$ cat src/rtl/midi_pkg.sv
// Shared MIDI definitions: line format constants and the UART receiver
// state encoding (also intended for the transmit side).
package midi_pkg;

    localparam int unsigned MIDI_BAUD      = 31_250;
    localparam int unsigned MIDI_DATA_BITS = 8;

    typedef enum logic [2:0] {
        ST_IDLE,
        ST_START,
        ST_DATA,
        ST_STOP,
        ST_WAIT_HIGH
    } midi_state_e;

endpackage

$ cat src/rtl/midi_uart_rx_if.sv
// Received-byte channel: valid/ready handshake plus error pulses.
interface midi_uart_rx_if;
    import midi_pkg::*;

    logic [MIDI_DATA_BITS-1:0] rx_data;
    logic                      rx_valid;
    logic                      rx_ready;
    logic                      frame_err;
    logic                      overrun;

    // Receiver side drives data, valid and the error pulses.
    modport master (
        output rx_data,
        output rx_valid,
        output frame_err,
        output overrun,
        input  rx_ready
    );

    // Consumer side accepts bytes and observes the error pulses.
    modport slave (
        input  rx_data,
        input  rx_valid,
        input  frame_err,
        input  overrun,
        output rx_ready
    );

endinterface

$ cat src/rtl/midi_sync.sv
// Two-flop synchronizer with a configurable reset value, for asynchronous
// MIDI pins.
module midi_sync #(
    parameter int unsigned       WIDTH     = 1,
    parameter logic [WIDTH-1:0]  RESET_VAL = '1
) (
    input  logic             clk,
    input  logic             rst,
    input  logic [WIDTH-1:0] d,
    output logic [WIDTH-1:0] q
);

    logic [WIDTH-1:0] meta_q, meta_d;
    logic [WIDTH-1:0] sync_q, sync_d;

    // Next-state for the two synchronizer stages.
    always_comb begin
        meta_d = d;
        sync_d = meta_q;
    end

    // Synchronizer flops, forced to the idle level on reset.
    always_ff @(posedge clk) begin
        if (rst) begin
            meta_q <= RESET_VAL;
            sync_q <= RESET_VAL;
        end else begin
            meta_q <= meta_d;
            sync_q <= sync_d;
        end
    end

    assign q = sync_q;

endmodule

$ cat src/rtl/midi_uart_rx.sv
// MIDI UART receiver: 8N1 deserializer with mid-bit sampling, start-bit
// glitch rejection, framing-error detection, a one-byte holding register
// and overrun signalling.
module midi_uart_rx
    import midi_pkg::*;
#(
    parameter int unsigned CLK_FREQ_HZ = 16_000_000,
    parameter int unsigned BAUD        = MIDI_BAUD
) (
    input  logic           clk,
    input  logic           rst,
    input  logic           midi_in,
    midi_uart_rx_if.master rx
);

    localparam int unsigned DIV   = CLK_FREQ_HZ / BAUD;
    localparam int unsigned CNT_W = $clog2(DIV);
    localparam int unsigned IDX_W = $clog2(MIDI_DATA_BITS);

    localparam logic [CNT_W-1:0] CNT_FULL = CNT_W'(DIV - 1);
    localparam logic [CNT_W-1:0] CNT_HALF = CNT_W'(DIV / 2 - 1);
    localparam logic [IDX_W-1:0] IDX_LAST = IDX_W'(MIDI_DATA_BITS - 1);

    if (DIV < 16) begin : g_div_check
        $error("midi_uart_rx: CLK_FREQ_HZ / BAUD must be at least 16");
    end

    logic line_s;

    midi_state_e                state_q,    state_d;
    logic [CNT_W-1:0]           cnt_q,      cnt_d;
    logic [IDX_W-1:0]           bit_idx_q,  bit_idx_d;
    logic [MIDI_DATA_BITS-1:0]  shift_q,    shift_d;
    logic                       line_h_q,   line_h_d;
    logic [MIDI_DATA_BITS-1:0]  rx_data_q,  rx_data_d;
    logic                       rx_valid_q, rx_valid_d;
    logic                       frame_err_q, frame_err_d;
    logic                       overrun_q,  overrun_d;

    logic sample;
    logic byte_good;
    logic consume;

    midi_sync #(
        .WIDTH     (1),
        .RESET_VAL (1'b1)
    ) u_sync (
        .clk (clk),
        .rst (rst),
        .d   (midi_in),
        .q   (line_s)
    );

    // Frame FSM, bit timer, shift register and holding-register update.
    always_comb begin
        state_d     = state_q;
        cnt_d       = cnt_q - CNT_W'(1);
        bit_idx_d   = bit_idx_q;
        shift_d     = shift_q;
        line_h_d    = line_s;
        byte_good   = 1'b0;
        frame_err_d = 1'b0;
        overrun_d   = 1'b0;
        sample      = (cnt_q == '0);
        consume     = rx_valid_q && rx.rx_ready;

        unique case (state_q)
            ST_IDLE: begin
                if (line_h_q && !line_s) begin
                    cnt_d   = CNT_HALF;
                    state_d = ST_START;
                end
            end
            ST_START: begin
                if (sample) begin
                    if (line_s) begin
                        state_d = ST_IDLE;
                    end else begin
                        cnt_d     = CNT_FULL;
                        bit_idx_d = '0;
                        state_d   = ST_DATA;
                    end
                end
            end
            ST_DATA: begin
                if (sample) begin
                    // LSB arrives first, so shifting in at the top leaves
                    // bit[index] in place after the last data bit.
                    shift_d = {line_s, shift_q[MIDI_DATA_BITS-1:1]};
                    cnt_d   = CNT_FULL;
                    if (bit_idx_q == IDX_LAST) begin
                        state_d = ST_STOP;
                    end else begin
                        bit_idx_d = bit_idx_q + IDX_W'(1);
                    end
                end
            end
            ST_STOP: begin
                if (sample) begin
                    if (line_s) begin
                        byte_good = 1'b1;
                        state_d   = ST_IDLE;
                    end else begin
                        frame_err_d = 1'b1;
                        state_d     = ST_WAIT_HIGH;
                    end
                end
            end
            ST_WAIT_HIGH: begin
                if (line_s) begin
                    state_d = ST_IDLE;
                end
            end
            default: begin
                state_d = ST_WAIT_HIGH;
            end
        endcase

        rx_data_d  = rx_data_q;
        rx_valid_d = rx_valid_q && !consume;
        if (byte_good) begin
            if (!rx_valid_q || consume) begin
                rx_data_d  = shift_d;
                rx_valid_d = 1'b1;
            end else begin
                overrun_d = 1'b1;
            end
        end
    end

    // State and datapath registers.
    always_ff @(posedge clk) begin
        if (rst) begin
            state_q     <= ST_WAIT_HIGH;
            cnt_q       <= '0;
            bit_idx_q   <= '0;
            shift_q     <= '0;
            line_h_q    <= 1'b1;
            rx_data_q   <= '0;
            rx_valid_q  <= 1'b0;
            frame_err_q <= 1'b0;
            overrun_q   <= 1'b0;
        end else begin
            state_q     <= state_d;
            cnt_q       <= cnt_d;
            bit_idx_q   <= bit_idx_d;
            shift_q     <= shift_d;
            line_h_q    <= line_h_d;
            rx_data_q   <= rx_data_d;
            rx_valid_q  <= rx_valid_d;
            frame_err_q <= frame_err_d;
            overrun_q   <= overrun_d;
        end
    end

    assign rx.rx_data   = rx_data_q;
    assign rx.rx_valid  = rx_valid_q;
    assign rx.frame_err = frame_err_q;
    assign rx.overrun   = overrun_q;

endmodule
$ cat src/flat_wrapper.sv
// flat-port wrapper written by rule: the top's interface ports become plain ports
module midi_uart_rx_flat import midi_pkg::*;
#(
    parameter int unsigned CLK_FREQ_HZ = 16_000_000,
    parameter int unsigned BAUD        = MIDI_BAUD
)
  (clk, rst, midi_in, rx_rx_data, rx_rx_valid, rx_frame_err, rx_overrun, rx_rx_ready);
  midi_uart_rx_if rx_i ();
  input  logic clk;
  input  logic rst;
  input  logic midi_in;
  output wire logic [$bits(rx_i.rx_data)-1:0] rx_rx_data;
  output wire logic [$bits(rx_i.rx_valid)-1:0] rx_rx_valid;
  output wire logic [$bits(rx_i.frame_err)-1:0] rx_frame_err;
  output wire logic [$bits(rx_i.overrun)-1:0] rx_overrun;
  input wire logic [$bits(rx_i.rx_ready)-1:0] rx_rx_ready;
  assign rx_rx_data = rx_i.rx_data;
  assign rx_rx_valid = rx_i.rx_valid;
  assign rx_frame_err = rx_i.frame_err;
  assign rx_overrun = rx_i.overrun;
  assign rx_i.rx_ready = rx_rx_ready;
  midi_uart_rx #(.CLK_FREQ_HZ(CLK_FREQ_HZ), .BAUD(BAUD)) u_core (.clk(clk), .rst(rst), .midi_in(midi_in), .rx(rx_i));
endmodule
$ cat config.mk
export PLATFORM = ihp-sg13g2
export DESIGN_NAME = midi_uart_rx_flat
export DESIGN_NICKNAME = d
export VERILOG_FILES = /design/src/rtl/midi_pkg.sv /design/src/rtl/midi_uart_rx_if.sv /design/src/rtl/midi_sync.sv /design/src/rtl/midi_uart_rx.sv /design/src/flat_wrapper.sv
export SDC_FILE = /design/constraint.sdc
export NUM_CORES = 1
export LEC_CHECK = 0
export CAP_MARGIN = 10
export CORE_MARGIN = 20
export CORE_UTILIZATION = 45
export DETAILED_ROUTE_END_ITERATION = 8
export DONT_BUFFER_PORTS = 1
export PLACE_DENSITY = 0.71
export SETUP_SLACK_MARGIN = 0.05
export SKIP_CTS_REPAIR_TIMING = 1
export SKIP_LAST_GASP = 1
export SLEW_MARGIN = 20
export SYNTH_ARGS = -nofsm -noshare
export SYNTH_HDL_FRONTEND = slang
export SYNTH_SLANG_ARGS = --single-unit
$ cat constraint.sdc
create_clock -name clk -period 1.35 [get_ports clk]
set_input_delay 0.0675 -clock clk [delete_from_list [all_inputs] [get_ports clk]]
set_output_delay 0.0675 -clock clk [all_outputs]
set_load 0.005 [all_outputs]
---- After elaboration in Yosys (flattened, before gate mapping) ----
Index checks and enable logic that the tools add are counted.
word-level totals
  bits in registers ....................... 37
  output and inout port bits .............. 11
  input port bits ......................... 4
cells by class
  bitwise gates (word level) .............. 3
  reduce and logical (&&, ||, !) cells .... 15
  muxes and demuxes ....................... 28
  add/subtract/negate cells ............... 2
  equality and inequality tests ........... 13
operators by type and width
  kind                                              count
  2-to-1 mux 9 bit                                  4
  2-to-1 mux 3 bit                                  11
  one-hot mux 9 bit (3 select lines)                1
  2-to-1 mux 8 bit                                  2
  one-hot mux 3 bit (5 select lines)                1
  != test 2 x 1 -> 1 bit, second input constant     5
  logical NOT 9 bit                                 1
  subtractor 9 x 1 -> 9 bit, second input constant  1
  2-to-1 mux 1 bit                                  7
  == test 3 x 2 -> 1 bit, second input constant     2
  == test 3 bit, second input constant              2
  != test 2 bit, second input constant              3
  one-hot mux 3 bit (2 select lines)                1
  AND reduction 6 bit                               1
  AND reduction 5 bit                               1
  adder 3 x 1 -> 3 bit, second input constant       1
  == test 3 x 1 -> 1 bit, second input constant     1
  logical AND 1 bit                                 3
  logical NOT 1 bit                                 3
  logical NOT 3 bit                                 1
  NOT 1 bit                                         3
  OR reduction 3 bit                                1
  2-to-1 mux 2 bit                                  1
  AND reduction 2 bit                               1
  3 further kinds                                   3

---- Longest topological paths before layout ----
Gate-level depths: netlist of the first run.
  depth in word-level cells ............... 5
  gate-level depth with buffers ........... 8
  depth with buffers taken out ............ 5

---- Modules after synthesis ----
A second synthesis of the first run with hierarchy kept.
unflattened totals
  cell total of the unflattened synthesis .. 176
  area total of the unflattened synthesis .. 3146.2 µm²
by module, submodules not included
  module        area an instance (µm²)  instances  cells each
  midi_uart_rx  3022.8                  1          171
  midi_sync     123.4                   1          5

---- Least setup slack after synthesis of the first run ----
Ideal clock, no wire load.
  path kind ............................... register to register
  from .................................... register u_core.cnt_q[0]
  to ...................................... register u_core.rx_data_q[5], in the netlist u_core.rx.rx_data[5]
  data required time ...................... 1.224 ns
  path slack .............................. 0.248 ns
  arrival ................................. 0.976 ns
  cell stages (with the launch flop) ...... 9
  path through ............................ dfrbpq_1 nor4_2 nand3_1 buf_4 or2_1 buf_4 buf_8 nand3_1 a21oi_1
between the ends
  word-level cells in the longest chain between the ends .. 4
  elaborated cells on any way between the ends .. 6
  those cells by class .................... mux: 4; reduce/logical: 2
ends and longest elaborated chain
  item                           RTL line             source
  start, declared                midi_uart_rx.sv:31   logic [CNT_W-1:0] cnt_q, cnt_d;
  start signal, assigned         midi_uart_rx.sv:145  cnt_q <= cnt_d;
  logical NOT 9 bit (*)          midi_uart_rx.sv:64   sample = (cnt_q == '0);
  2-to-1 mux 1 bit               midi_uart_rx.sv:99   if (sample) begin
  2-to-1 mux 1 bit               midi_uart_rx.sv:67   unique case (state_q)
  AND reduction 2 bit (no line)  n/a
  end signal, assigned           midi_uart_rx.sv:149  rx_data_q <= rx_data_d;
  end, declared                  midi_uart_rx.sv:35   logic [MIDI_DATA_BITS-1:0] rx_data_q, rx_data_d;
Every way passes the cells marked *; elsewhere a longest branch is shown, timed or not.
A chain may end at the register's enable or synchronous reset.

---- Worst setup path after layout of the first run ----
  from .................................... register u_core.cnt_q[0]
  to ...................................... register u_core.bit_idx_q[1]
between the ends
  word-level cells in the longest chain between the ends .. 3
  elaborated cells on any way between the ends .. 4
  those cells by class .................... eq/ne: 2; reduce/logical: 2
ends and longest elaborated chain
  item                               RTL line             source
  logical NOT 9 bit (*)              midi_uart_rx.sv:64
  != test 2 x 1 -> 1 bit (no line)   n/a
  AND reduction 5 bit (no line) (*)  n/a
  end signal, assigned               midi_uart_rx.sv:146  bit_idx_q <= bit_idx_d;
  end, declared                      midi_uart_rx.sv:32   logic [IDX_W-1:0] bit_idx_q, bit_idx_d;
Marks and branches as above.

==> summary.txt, run 1 <==
Pwr
  • VDD IR max: 6.96 mV
  • Power Density: 622 nW/um2
  • Leak: 196 nW
  • Final total power: 2.24 mW

Setup path
  • CP peak stage delay: 0.22 ns
  • R2R cell count: 6
  • WP data required: 1.45 ns
  • CP Buf/Inv Count: 1
  • Crit path capture type: register
  • Slowest-stage cell, CP: dfrbpq_1
  • Critical path's top delay family: simple AND/OR/NAND/NOR gates
  • Worst path cell trace: nor4_2 -> nand3_1 -> buf_1 -> a21o_1 -> or4_1 -> a21oi_1
  • Reg2Reg Setup Slack: 0.14 ns
  • Crit-path max FO: 5
  • Reg2reg end: u_core.bit_idx_q[1]$_SDFFE_PP0P_
  • Crit path arrival time: 1.31 ns
  • WS Path Type: reg2reg
  • Reg2reg start: u_core.cnt_q[0]$_SDFF_PP0_
  • CP startpoint kind: register

Layout
  • Area delta synth->final: 14.2%
  • Layout cell share with drive strength beyond 1: 0.0641
  • Fillers: 393
  • Inserted Diodes: 0
  • Final #Nets: 237

Status
  • Violated checks: hold timing
  • Run status: finished, violations left

STA
  • Clock Skew: 0.00376 ns
  • Max Fclk: 0.827 GHz
  • RSZ-0062 raised after global routing: no
  • Final Cycle Share: 0.895
  • Final worst-path setup slack: 0.141 ns
  • Slew Limit Headroom: 0.930
  • Final setup viols: 0
  • Max-slew violation total from the final report: 0
  • TNS Setup: 0 ns
  • Final hold violations: 30
  • Slew @ Worst Pin: 0.176 ns
  • Fin Hold WS: -0.103 ns
  • Max-fanout violation count: 0
  • Final Critical Period: 1.21 ns

Logic synthesis
  • Mapped Cells: 182
  • Post-synthesis cell area: 3150 um2
  • Avg Inst Size Synth: 17.3 um2
  • Synthesized flop and latch total: 37
  • Yosys cell types: 27
  • Synthesis Warnings: 1
  • Register area share after synthesis: 0.576

Clock tree
  • Clk buf depth: 2
  • CTS clock-pin slew for the worst setup and hold paths: 0.04 ns
  • Max H-tree Level: 3
  • # clock sinks: 37
  • CTS Buf Count: 9
  • CTS root buf: buf_4
  • CTS tree: built
  • Clock latency on the worst-skew pair: 0.22 ns

Min path
  • Type of the tightest min-delay check: in2reg
  • Hold Startpoint: rst
  • Hold path endpoint: u_core.cnt_q[6]$_SDFF_PP0_
  • Hold path cells: 1

Run
  • MaxCap Viol Count: 0

GRT
  • Initial antenna violation count: 0
  • Vias in the first global route: 1320
  • Largest net degree at the start of global routing: 39
  • Global-route wire length before repair: 7.34 mm
  • Grt total ovfl: 0
  • Overall global routing resource usage: 0.0431

Route
  • Drt total wl: 4.35 mm
  • Vias: 1264
  • Iteration-0 DRC Markers: 61
  • Antenna-violating nets left: 0
  • Pre-antenna DRT Iters: 4
  • Vias per cell: 5.40
  • Per-cell routed wire length: 18.6 um
  • Drt drc: 0

Die
  • Die width: 124 um
  • Row count: 21
  • TAP cells: 0
  • Core ar.: 6590 um2
  • Initial Utilization: 0.478
  • Die area: 15300 um2
  • Ports: 15
  • DIE HEIGHT: 124 um

Place
  • RD Place Congestion: 0.489
  • Port-buffer cells: 0
  • Pre-CTS setup slack: 0.137 ns
  • Post-DP HPWL: 3.11 mm
layer usage:
| metal | wire (um) | global-route usage |
|---|---|---|
| Metal5 | 0 | 0 |
| Metal2 | 2480 | 0.114 |
| Metal4 | 71 | 0 |
| Metal3 | 1800 | 0.0641 |
area by class of cell:
class | instances | area [um2] | area share
inverter | 3 | 16.3 | 0.00454
clock inverter | 3 | 16.3 | 0.00454
clock buffer | 9 | 131 | 0.0363
tie | 37 | 269 | 0.0747
timing repair buffer | 15 | 161 | 0.0449
multi-input combinational | 130 | 1190 | 0.331
sequential | 37 | 1810 | 0.504
logic make-up (layout without fill, tap and decap cells):
logic type      Yosys count  in the layout  share of synthesized area
flops                    37             37                      0.576
simple gates             87             87                      0.240
other cells               1             37                    0.00231
buf+inv                  14             30                     0.0461
compound gates           37             37                      0.108
xor+xnor                  6              6                     0.0277
registers in the layout, indices dropped and copies added (netlist names):
| name | flops |
|---|---|
| u_core.bit_idx_q | 3 |
| u_core.cnt_q | 9 |
| u_core.line_h_q | 1 |
| u_core.rx.frame_err | 1 |
| u_core.rx.overrun | 1 |
| u_core.rx.rx_data | 8 |
| u_core.rx.rx_valid | 1 |
| u_core.shift_q | 8 |
| u_core.state_q | 3 |
| u_core.u_sync.meta_q | 1 |
| u_core.u_sync.q | 1 |
worst max-delay path by stage:
stage | start | to | cells past startpoint
global placement | u_core.state_q[0]$_SDFFE_PP0P_ | u_core.rx.rx_data[2]$_SDFFE_PP0P_ | 5
CTS | u_core.state_q[0]$_SDFFE_PP0P_ | u_core.rx.rx_data[0]$_SDFFE_PP0P_ | 5
detailed placement | u_core.state_q[0]$_SDFFE_PP0P_ | u_core.rx.rx_data[2]$_SDFFE_PP0P_ | 5
floorplan | u_core.cnt_q[0]$_SDFF_PP0_ | u_core.rx.rx_data[5]$_SDFFE_PP0P_ | 8
global route | u_core.cnt_q[6]$_SDFF_PP0_ | u_core.bit_idx_q[1]$_SDFFE_PP0P_ | 6
finish | u_core.cnt_q[0]$_SDFF_PP0_ | u_core.bit_idx_q[1]$_SDFFE_PP0P_ | 6
synth_stat cells (all sizes together):
cell type | instances | area share
o21ai | 8 | 0.023
and3 | 2 | 0.0081
nor2 | 9 | 0.022
nand4 | 1 | 0.0035
or3 | 2 | 0.0081
a21oi | 28 | 0.081
nand2 | 36 | 0.083
xor2 | 3 | 0.014
buf | 11 | 0.041
and4 | 1 | 0.0046
a21o | 1 | 0.0040
dfrbpq | 37 | 0.58
nor3 | 6 | 0.017
nor2b | 6 | 0.018
nand3 | 17 | 0.049
tiehi | 1 | 0.0023
inv | 3 | 0.0052
or2 | 4 | 0.012
xnor2 | 3 | 0.014
or4 | 1 | 0.0046
nor4 | 2 | 0.010
where the power goes:
part           internal (mW)  switching, mW
Combinational         0.0825         0.0906
Sequential              1.54         0.0325
Clock                  0.250          0.235
Total                   1.88          0.358
per-stage QoR:
stage               hold slack (ns)  cells   util  area, um2
global route                 -0.111    234  0.545       3590
detailed placement            0.141    217  0.510       3360
CTS                         -0.0940    229  0.532       3510
finish                       -0.103    234  0.545       3590
floorplan                     0.173    218      -       3410
global placement              0.134    217  0.510       3360
cells in the final DEF, fill, tap and decap left out, drive strengths merged, types with 2 or more instances in the layout:
master	n
inv	6
or2	4
dlygate4sd3	5
dfrbpq	37
xor2	3
nor3	6
buf	19
or3	2
nor4	2
a21oi	28
nand3	17
nor2b	6
nor2	9
and3	2
nand2	36
o21ai	8
xnor2	3
tiehi	37
worst reg2reg max path: cells and delay by family, from the launching register on:
kind | cells | stage delay, ns
buffers and inverters | 1 | 0.15
flip-flops | 1 | 0.22
AO/OA/AOI/OAI | 2 | 0.21
AND/OR/NAND/NOR | 3 | 0.49
(Power assumes the default switching activity.)
==> run 2, diff against run 1 <==
CELL_PAD_IN_SITES_DETAIL_PLACEMENT = 0   (was not set)
CELL_PAD_IN_SITES_GLOBAL_PLACEMENT = 1   (was not set)
PLACE_DENSITY = 0.83   (was 0.71)
==> run 2 against run 1 <==
Against the previous run:
- the run still ends with hold timing unresolved
- largest power group unchanged
- sequential share of layout area down 0.15 points
- sequential cell count did not move
- worst setup slack improved by 0.0010 ns
- die area unchanged
- combinational power is 2% higher
==> summary.txt, run 2 (same netlist as run 1, synthesis figures left out) <==
STA
  • Slew @ Worst Pin: 0.327 ns
  • Final hold violations: 31
  • Slew Limit Headroom: 0.869
  • RSZ-0062 raised after global routing: no
  • Max-slew violation total from the final report: 0
  • Final Cycle Share: 0.894
  • Clock Skew: 0.00378 ns
  • TNS Setup: 0 ns
  • Max Fclk: 0.828 GHz
  • Max-fanout violation count: 0
  • Final setup viols: 0
  • Fin Hold WS: -0.0997 ns
  • Final Critical Period: 1.21 ns

Route
  • Antenna-violating nets left: 0
  • Routed wl Metal4: 143 um
  • Pre-antenna DRT Iters: 4
  • Drt total wl: 4.54 mm
  • Per-cell routed wire length: 19.4 um
  • Drt drc: 0
  • Metal2 WL: 2.51 mm
  • Vias: 1281
  • Metal3 wire len: 1.88 mm
  • Vias per cell: 5.47
  • Iteration-0 DRC Markers: 41

Place
  • RD Place Congestion: 0.509
  • Port-buffer cells: 0
  • Post-DP HPWL: 3.19 mm

Die
  • TAP cells: 0
  • Ports: 15
  • Row count: 21
  • Core ar.: 6590 um2
  • DIE HEIGHT: 124 um
  • Die area: 15300 um2
  • Initial Utilization: 0.478
  • Die width: 124 um

Clock tree
  • Clock latency on the worst-skew pair: 0.22 ns
  • CTS Buf Count: 9
  • Max H-tree Level: 3
  • Clk buf depth: 2
  • CTS clock-pin slew for the worst setup and hold paths: 0.04 ns
  • CTS root buf: buf_4
  • CTS tree: built
  • # clock sinks: 37

GRT
  • Overall global routing resource usage: 0.0435
  • Global-route wire length before repair: 7.39 mm
  • Initial antenna violation count: 0
  • Vias in the first global route: 1235
  • Grt total ovfl: 0
  • Largest net degree at the start of global routing: 39

Status
  • Run status: finished, violations left
  • Violated checks: hold timing

Setup path
  • WP data required: 1.45 ns
  • Reg2reg end: u_core.bit_idx_q[1]$_SDFFE_PP0P_
  • Slowest-stage cell, CP: dfrbpq_2
  • Crit path arrival time: 1.31 ns
  • Crit path capture type: register
  • Reg2reg start: u_core.cnt_q[0]$_SDFF_PP0_
  • CP peak stage delay: 0.21 ns
  • Reg2Reg Setup Slack: 0.14 ns
  • CP startpoint kind: register
  • CP Buf/Inv Count: 1
  • WS Path Type: reg2reg
  • R2R cell count: 6
  • Crit-path max FO: 8
  • Critical path's top delay family: simple AND/OR/NAND/NOR gates
  • Worst path cell trace: nor4_2 -> nand3_1 -> buf_4 -> a21o_1 -> or4_1 -> a21oi_1

Pwr
  • Final total power: 2.25 mW
  • Switching share of power: 0.164
  • Sw Pwr: 0.369 mW
  • Reg power frac: 0.701
  • VDD IR max: 4.33 mV
  • Comb power frac: 0.079
  • Int Power: 1.88 mW
  • Leak: 197 nW
  • Power Density: 623 nW/um2
  • Clk pwr share: 0.220

Layout
  • Inserted Diodes: 0
  • Max FFs per register: 9
  • Final #Nets: 237
  • Most frequent cells in the layout: tiehi, nand2_1, dfrbpq_1
  • Final core occ: 0.547
  • Largest reg by FF count: u_core.cnt_q
  • Fillers: 374
  • Area delta synth->final: 14.6%
  • Most common cell after layout, fill and taps aside: tiehi
  • Layout cell share with drive strength beyond 1: 0.0684

Min path
  • Hold Startpoint: rst
  • Hold path endpoint: u_core.rx.rx_data[6]$_SDFFE_PP0P_
  • Type of the tightest min-delay check: in2reg
  • Hold path cells: 1

Run
  • MaxCap Viol Count: 0
run 2: changes by cell type in the layout (fill, tap and decap cells not counted), sizes merged:
cell,change
buf,-1
dlygate4sd3,+1
run 2: power by group through the flow:
| stage | combinational, mW | sequential [mW] | clock [mW] |
|---|---|---|---|
| floorplan | 0.142 | 1.59 | 0 |
| detailed placement | 0.161 | 1.59 | 0 |
| global route | 0.201 | 1.58 | 0.553 |
| global placement | 0.156 | 1.59 | 0 |
| CTS | 0.163 | 1.58 | 0.514 |
| finish | 0.177 | 1.58 | 0.495 |
run 2: worst max-delay path by stage:
stage | start | end | depth (start not counted) | slack (ns)
3_5_place_dp | u_core.cnt_q[0]$_SDFF_PP0_ | u_core.bit_idx_q[1]$_SDFFE_PP0P_ | 6 | 0.08
6_report | u_core.cnt_q[0]$_SDFF_PP0_ | u_core.bit_idx_q[1]$_SDFFE_PP0P_ | 6 | 0.14
4_1_cts | u_core.cnt_q[0]$_SDFF_PP0_ | u_core.bit_idx_q[1]$_SDFFE_PP0P_ | 6 | 0.06
2_1_floorplan | u_core.cnt_q[0]$_SDFF_PP0_ | u_core.rx.rx_data[5]$_SDFFE_PP0P_ | 8 | 0.25
5_1_grt | u_core.cnt_q[0]$_SDFF_PP0_ | u_core.rx.rx_data[4]$_SDFFE_PP0P_ | 5 | 0.06
3_3_place_gp | u_core.cnt_q[0]$_SDFF_PP0_ | u_core.bit_idx_q[1]$_SDFFE_PP0P_ | 6 | 0.11
run 2: stage by stage:
step,cell area (um2),setup slack (ns),cells
after floorplan,3410,0.248,218
after global placement,3350,0.110,215
after detailed placement,3350,0.0766,215
after CTS,3500,0.0602,227
after global routing,3610,0.0577,234
final,3610,0.143,234
run 2: final cells by class:
| type | count | area [um2] | share of cell area |
|---|---|---|---|
| clock buffers | 9 | 131 | 0.0362 |
| multi-input cells | 130 | 1180 | 0.328 |
| tie cells | 37 | 269 | 0.0744 |
| clock inverters | 3 | 16.3 | 0.00452 |
| inverters | 3 | 16.3 | 0.00452 |
| repair buffers | 15 | 180 | 0.0498 |
| flip-flops and latches | 37 | 1810 | 0.503 |
run 2: worst reg2reg max path: cells and delay by family, from the launching register on:
family / cells / stage delay [ns]
flip-flops: 1 / 0.21
AND/OR/NAND/NOR: 3 / 0.53
buffers and inverters: 1 / 0.13
AO/OA/AOI/OAI: 2 / 0.21
run 2: metal layers:
layer,global-route usage,up-vias,part of all wire
Metal2,0.115,550,0.55
Metal3,0.0646,22,0.41
Metal5,0,-,0
Metal4,0.000612,0,0.032
Metal1,-,709,-
==> run 3, diff against run 2 <==
==> constraint.sdc (replaced) <==
create_clock -name clk -period 1.35 [get_ports clk]
set_input_delay 0 -clock clk [delete_from_list [all_inputs] [get_ports clk]]
set_output_delay 0 -clock clk [all_outputs]
set_load 0.005 [all_outputs]
==> run 3 against run 2 <==
Against the previous run:
- total power hardly changed
- the flow still finishes with violations (hold timing)
- global-route usage stayed put
- clock skew hardly changed
- critical path depth stayed put
- die area stayed put
- cell count is 0.43% higher
- final area is 0.45% higher
- via count is 1.5% higher
- combinational power hardly changed
- non-clock buffer count is 1 higher
==> summary.txt, run 3 (same netlist as run 1, synthesis figures left out) <==
Status
  • Run status: finished, violations left
  • Violated checks: hold timing

Layout
  • Most common cell after layout, fill and taps aside: tiehi
  • Most frequent cells in the layout: tiehi, nand2_1, dfrbpq_1
  • Layout cell share with drive strength beyond 1: 0.0681
  • Fillers: 374
  • Final #Nets: 238
  • Area delta synth->final: 15.2%
  • Inserted Diodes: 0
  • Max FFs per register: 9
  • Largest reg by FF count: u_core.cnt_q

Setup path
  • CP startpoint kind: register
  • WS Path Type: reg2reg
  • Reg2reg end: u_core.bit_idx_q[1]$_SDFFE_PP0P_
  • CP peak stage delay: 0.21 ns
  • Crit-path max FO: 8
  • WP data required: 1.45 ns
  • Crit path capture type: register
  • Critical path destination: u_core.bit_idx_q[1]$_SDFFE_PP0P_
  • Reg2reg start: u_core.cnt_q[0]$_SDFF_PP0_
  • Crit path arrival time: 1.31 ns
  • Worst path cell trace: nor4_2 -> nand3_1 -> buf_4 -> a21o_1 -> or4_1 -> a21oi_1
  • Slowest-stage cell, CP: dfrbpq_2
  • Reg2Reg Setup Slack: 0.14 ns
  • R2R cell count: 6
  • Worst Setup SP: u_core.cnt_q[0]$_SDFF_PP0_

Route
  • Vias per cell: 5.53
  • Pre-antenna DRT Iters: 4
  • Antenna-violating nets left: 0
  • Drt total wl: 4.60 mm
  • Iteration-0 DRC Markers: 49
  • Drt drc: 0
  • Vias: 1300
  • Per-cell routed wire length: 19.6 um

STA
  • Max Fclk: 0.827 GHz
  • Final Critical Period: 1.21 ns
  • Slew Limit Headroom: 0.872
  • RSZ-0062 raised after global routing: no
  • Fin Hold WS: -0.169 ns
  • Max-slew violation total from the final report: 0
  • Final Cycle Share: 0.896
  • Final hold violations: 32
  • TNS Setup: 0 ns
  • Max-fanout violation count: 0
  • Clock Skew: 0.00346 ns
  • Final setup viols: 0
  • Slew @ Worst Pin: 0.320 ns

Clock tree
  • CTS tree: built
  • Max H-tree Level: 3
  • CTS Buf Count: 9
  • # clock sinks: 37
  • CTS clock-pin slew for the worst setup and hold paths: 0.04 ns
  • Clock latency on the worst-skew pair: 0.22 ns
  • CTS root buf: buf_4
  • Clk buf depth: 2

Run
  • MaxCap Viol Count: 0

GRT
  • GR Util Metal2: 0.115
  • Vias in the first global route: 1235
  • Grt Metal4 use: 0.000612
  • Initial antenna violation count: 0
  • Overall global routing resource usage: 0.0435
  • Metal3 usage: 0.0646
  • Global-route wire length before repair: 7.39 mm
  • GRT busiest layer: Metal2
  • Largest net degree at the start of global routing: 39
  • Grt total ovfl: 0

Place
  • Post-DP HPWL: 3.19 mm
  • Port-buffer cells: 0
  • RD Place Congestion: 0.509

Die
  • Ports: 15
  • TAP cells: 0
  • Die width: 124 um
  • DIE HEIGHT: 124 um
  • Initial Utilization: 0.478
  • Die area: 15300 um2
  • Row count: 21
  • Core ar.: 6590 um2

Pwr
  • Leak: 196 nW
  • Power Density: 621 nW/um2
  • VDD IR max: 4.33 mV
  • Final total power: 2.25 mW

Min path
  • Type of the tightest min-delay check: in2reg
-- run 3: cell count changes in the layout (fill, tap and decap cells not counted), sizes merged --
cell | before | now
dlygate4sd3 | 6 | 7
-- run 3: area by class of cell --
class | instances | area [um2] | area share
Clock buffer | 9 | 131 | 0.0360
Multi-Input combinational cell | 130 | 1180 | 0.326
Clock inverter | 3 | 16.3 | 0.00450
Tie cell | 37 | 269 | 0.0741
Sequential cell | 37 | 1810 | 0.501
Timing Repair Buffer | 16 | 196 | 0.0541
Inverter | 3 | 16.3 | 0.00450
-- run 3: worst min path at each step --
stage	start	to	slack (ns)	cells past startpoint
floorplan	midi_in	u_core.u_sync.meta_q$_SDFF_PP1_	0.11	1
global placement	rst	u_core.cnt_q[5]$_SDFF_PP0_	0.07	1
detailed placement	rst	u_core.bit_idx_q[1]$_SDFFE_PP0P_	0.07	1
CTS	rst	u_core.bit_idx_q[1]$_SDFFE_PP0P_	-0.17	1
global route	rst	u_core.bit_idx_q[1]$_SDFFE_PP0P_	-0.18	1
finish	rst	u_core.bit_idx_q[1]$_SDFFE_PP0P_	-0.17	1
-- run 3: where the power goes --
group	switching, mW	internal (mW)
sequential	0.0323	1.55
clock	0.244	0.251
combinational	0.0931	0.0864
total	0.369	1.88
-- run 3: layer usage --
| layer | share of wire | vias to the layer above | wire length, um |
|---|---|---|---|
| Metal1 | - | 712 | - |
| Metal2 | 0.57 | 570 | 2600 |
| Metal3 | 0.42 | 18 | 1920 |
| Metal4 | 0.015 | 0 | 71 |
| Metal5 | 0 | - | 0 |
-- run 3: worst max-delay path: cells and delay by family (launching register included) --
family                 cells  cell delay, ns
AOI/OAI and AO/OA          2            0.21
buffers and inverters      1            0.13
DFF                        1            0.21
and+or+nand+nor            3            0.54
-- run 3: per-stage QoR --
step,utilization,cell area (um2),instances,setup WS (ns)
finish,0.550,3630,235,0.141
global placement,0.508,3350,215,0.110
global route,0.550,3630,235,0.0577
floorplan,-,3410,218,0.248
detailed placement,0.508,3350,215,0.0766
CTS,0.530,3500,227,0.0602
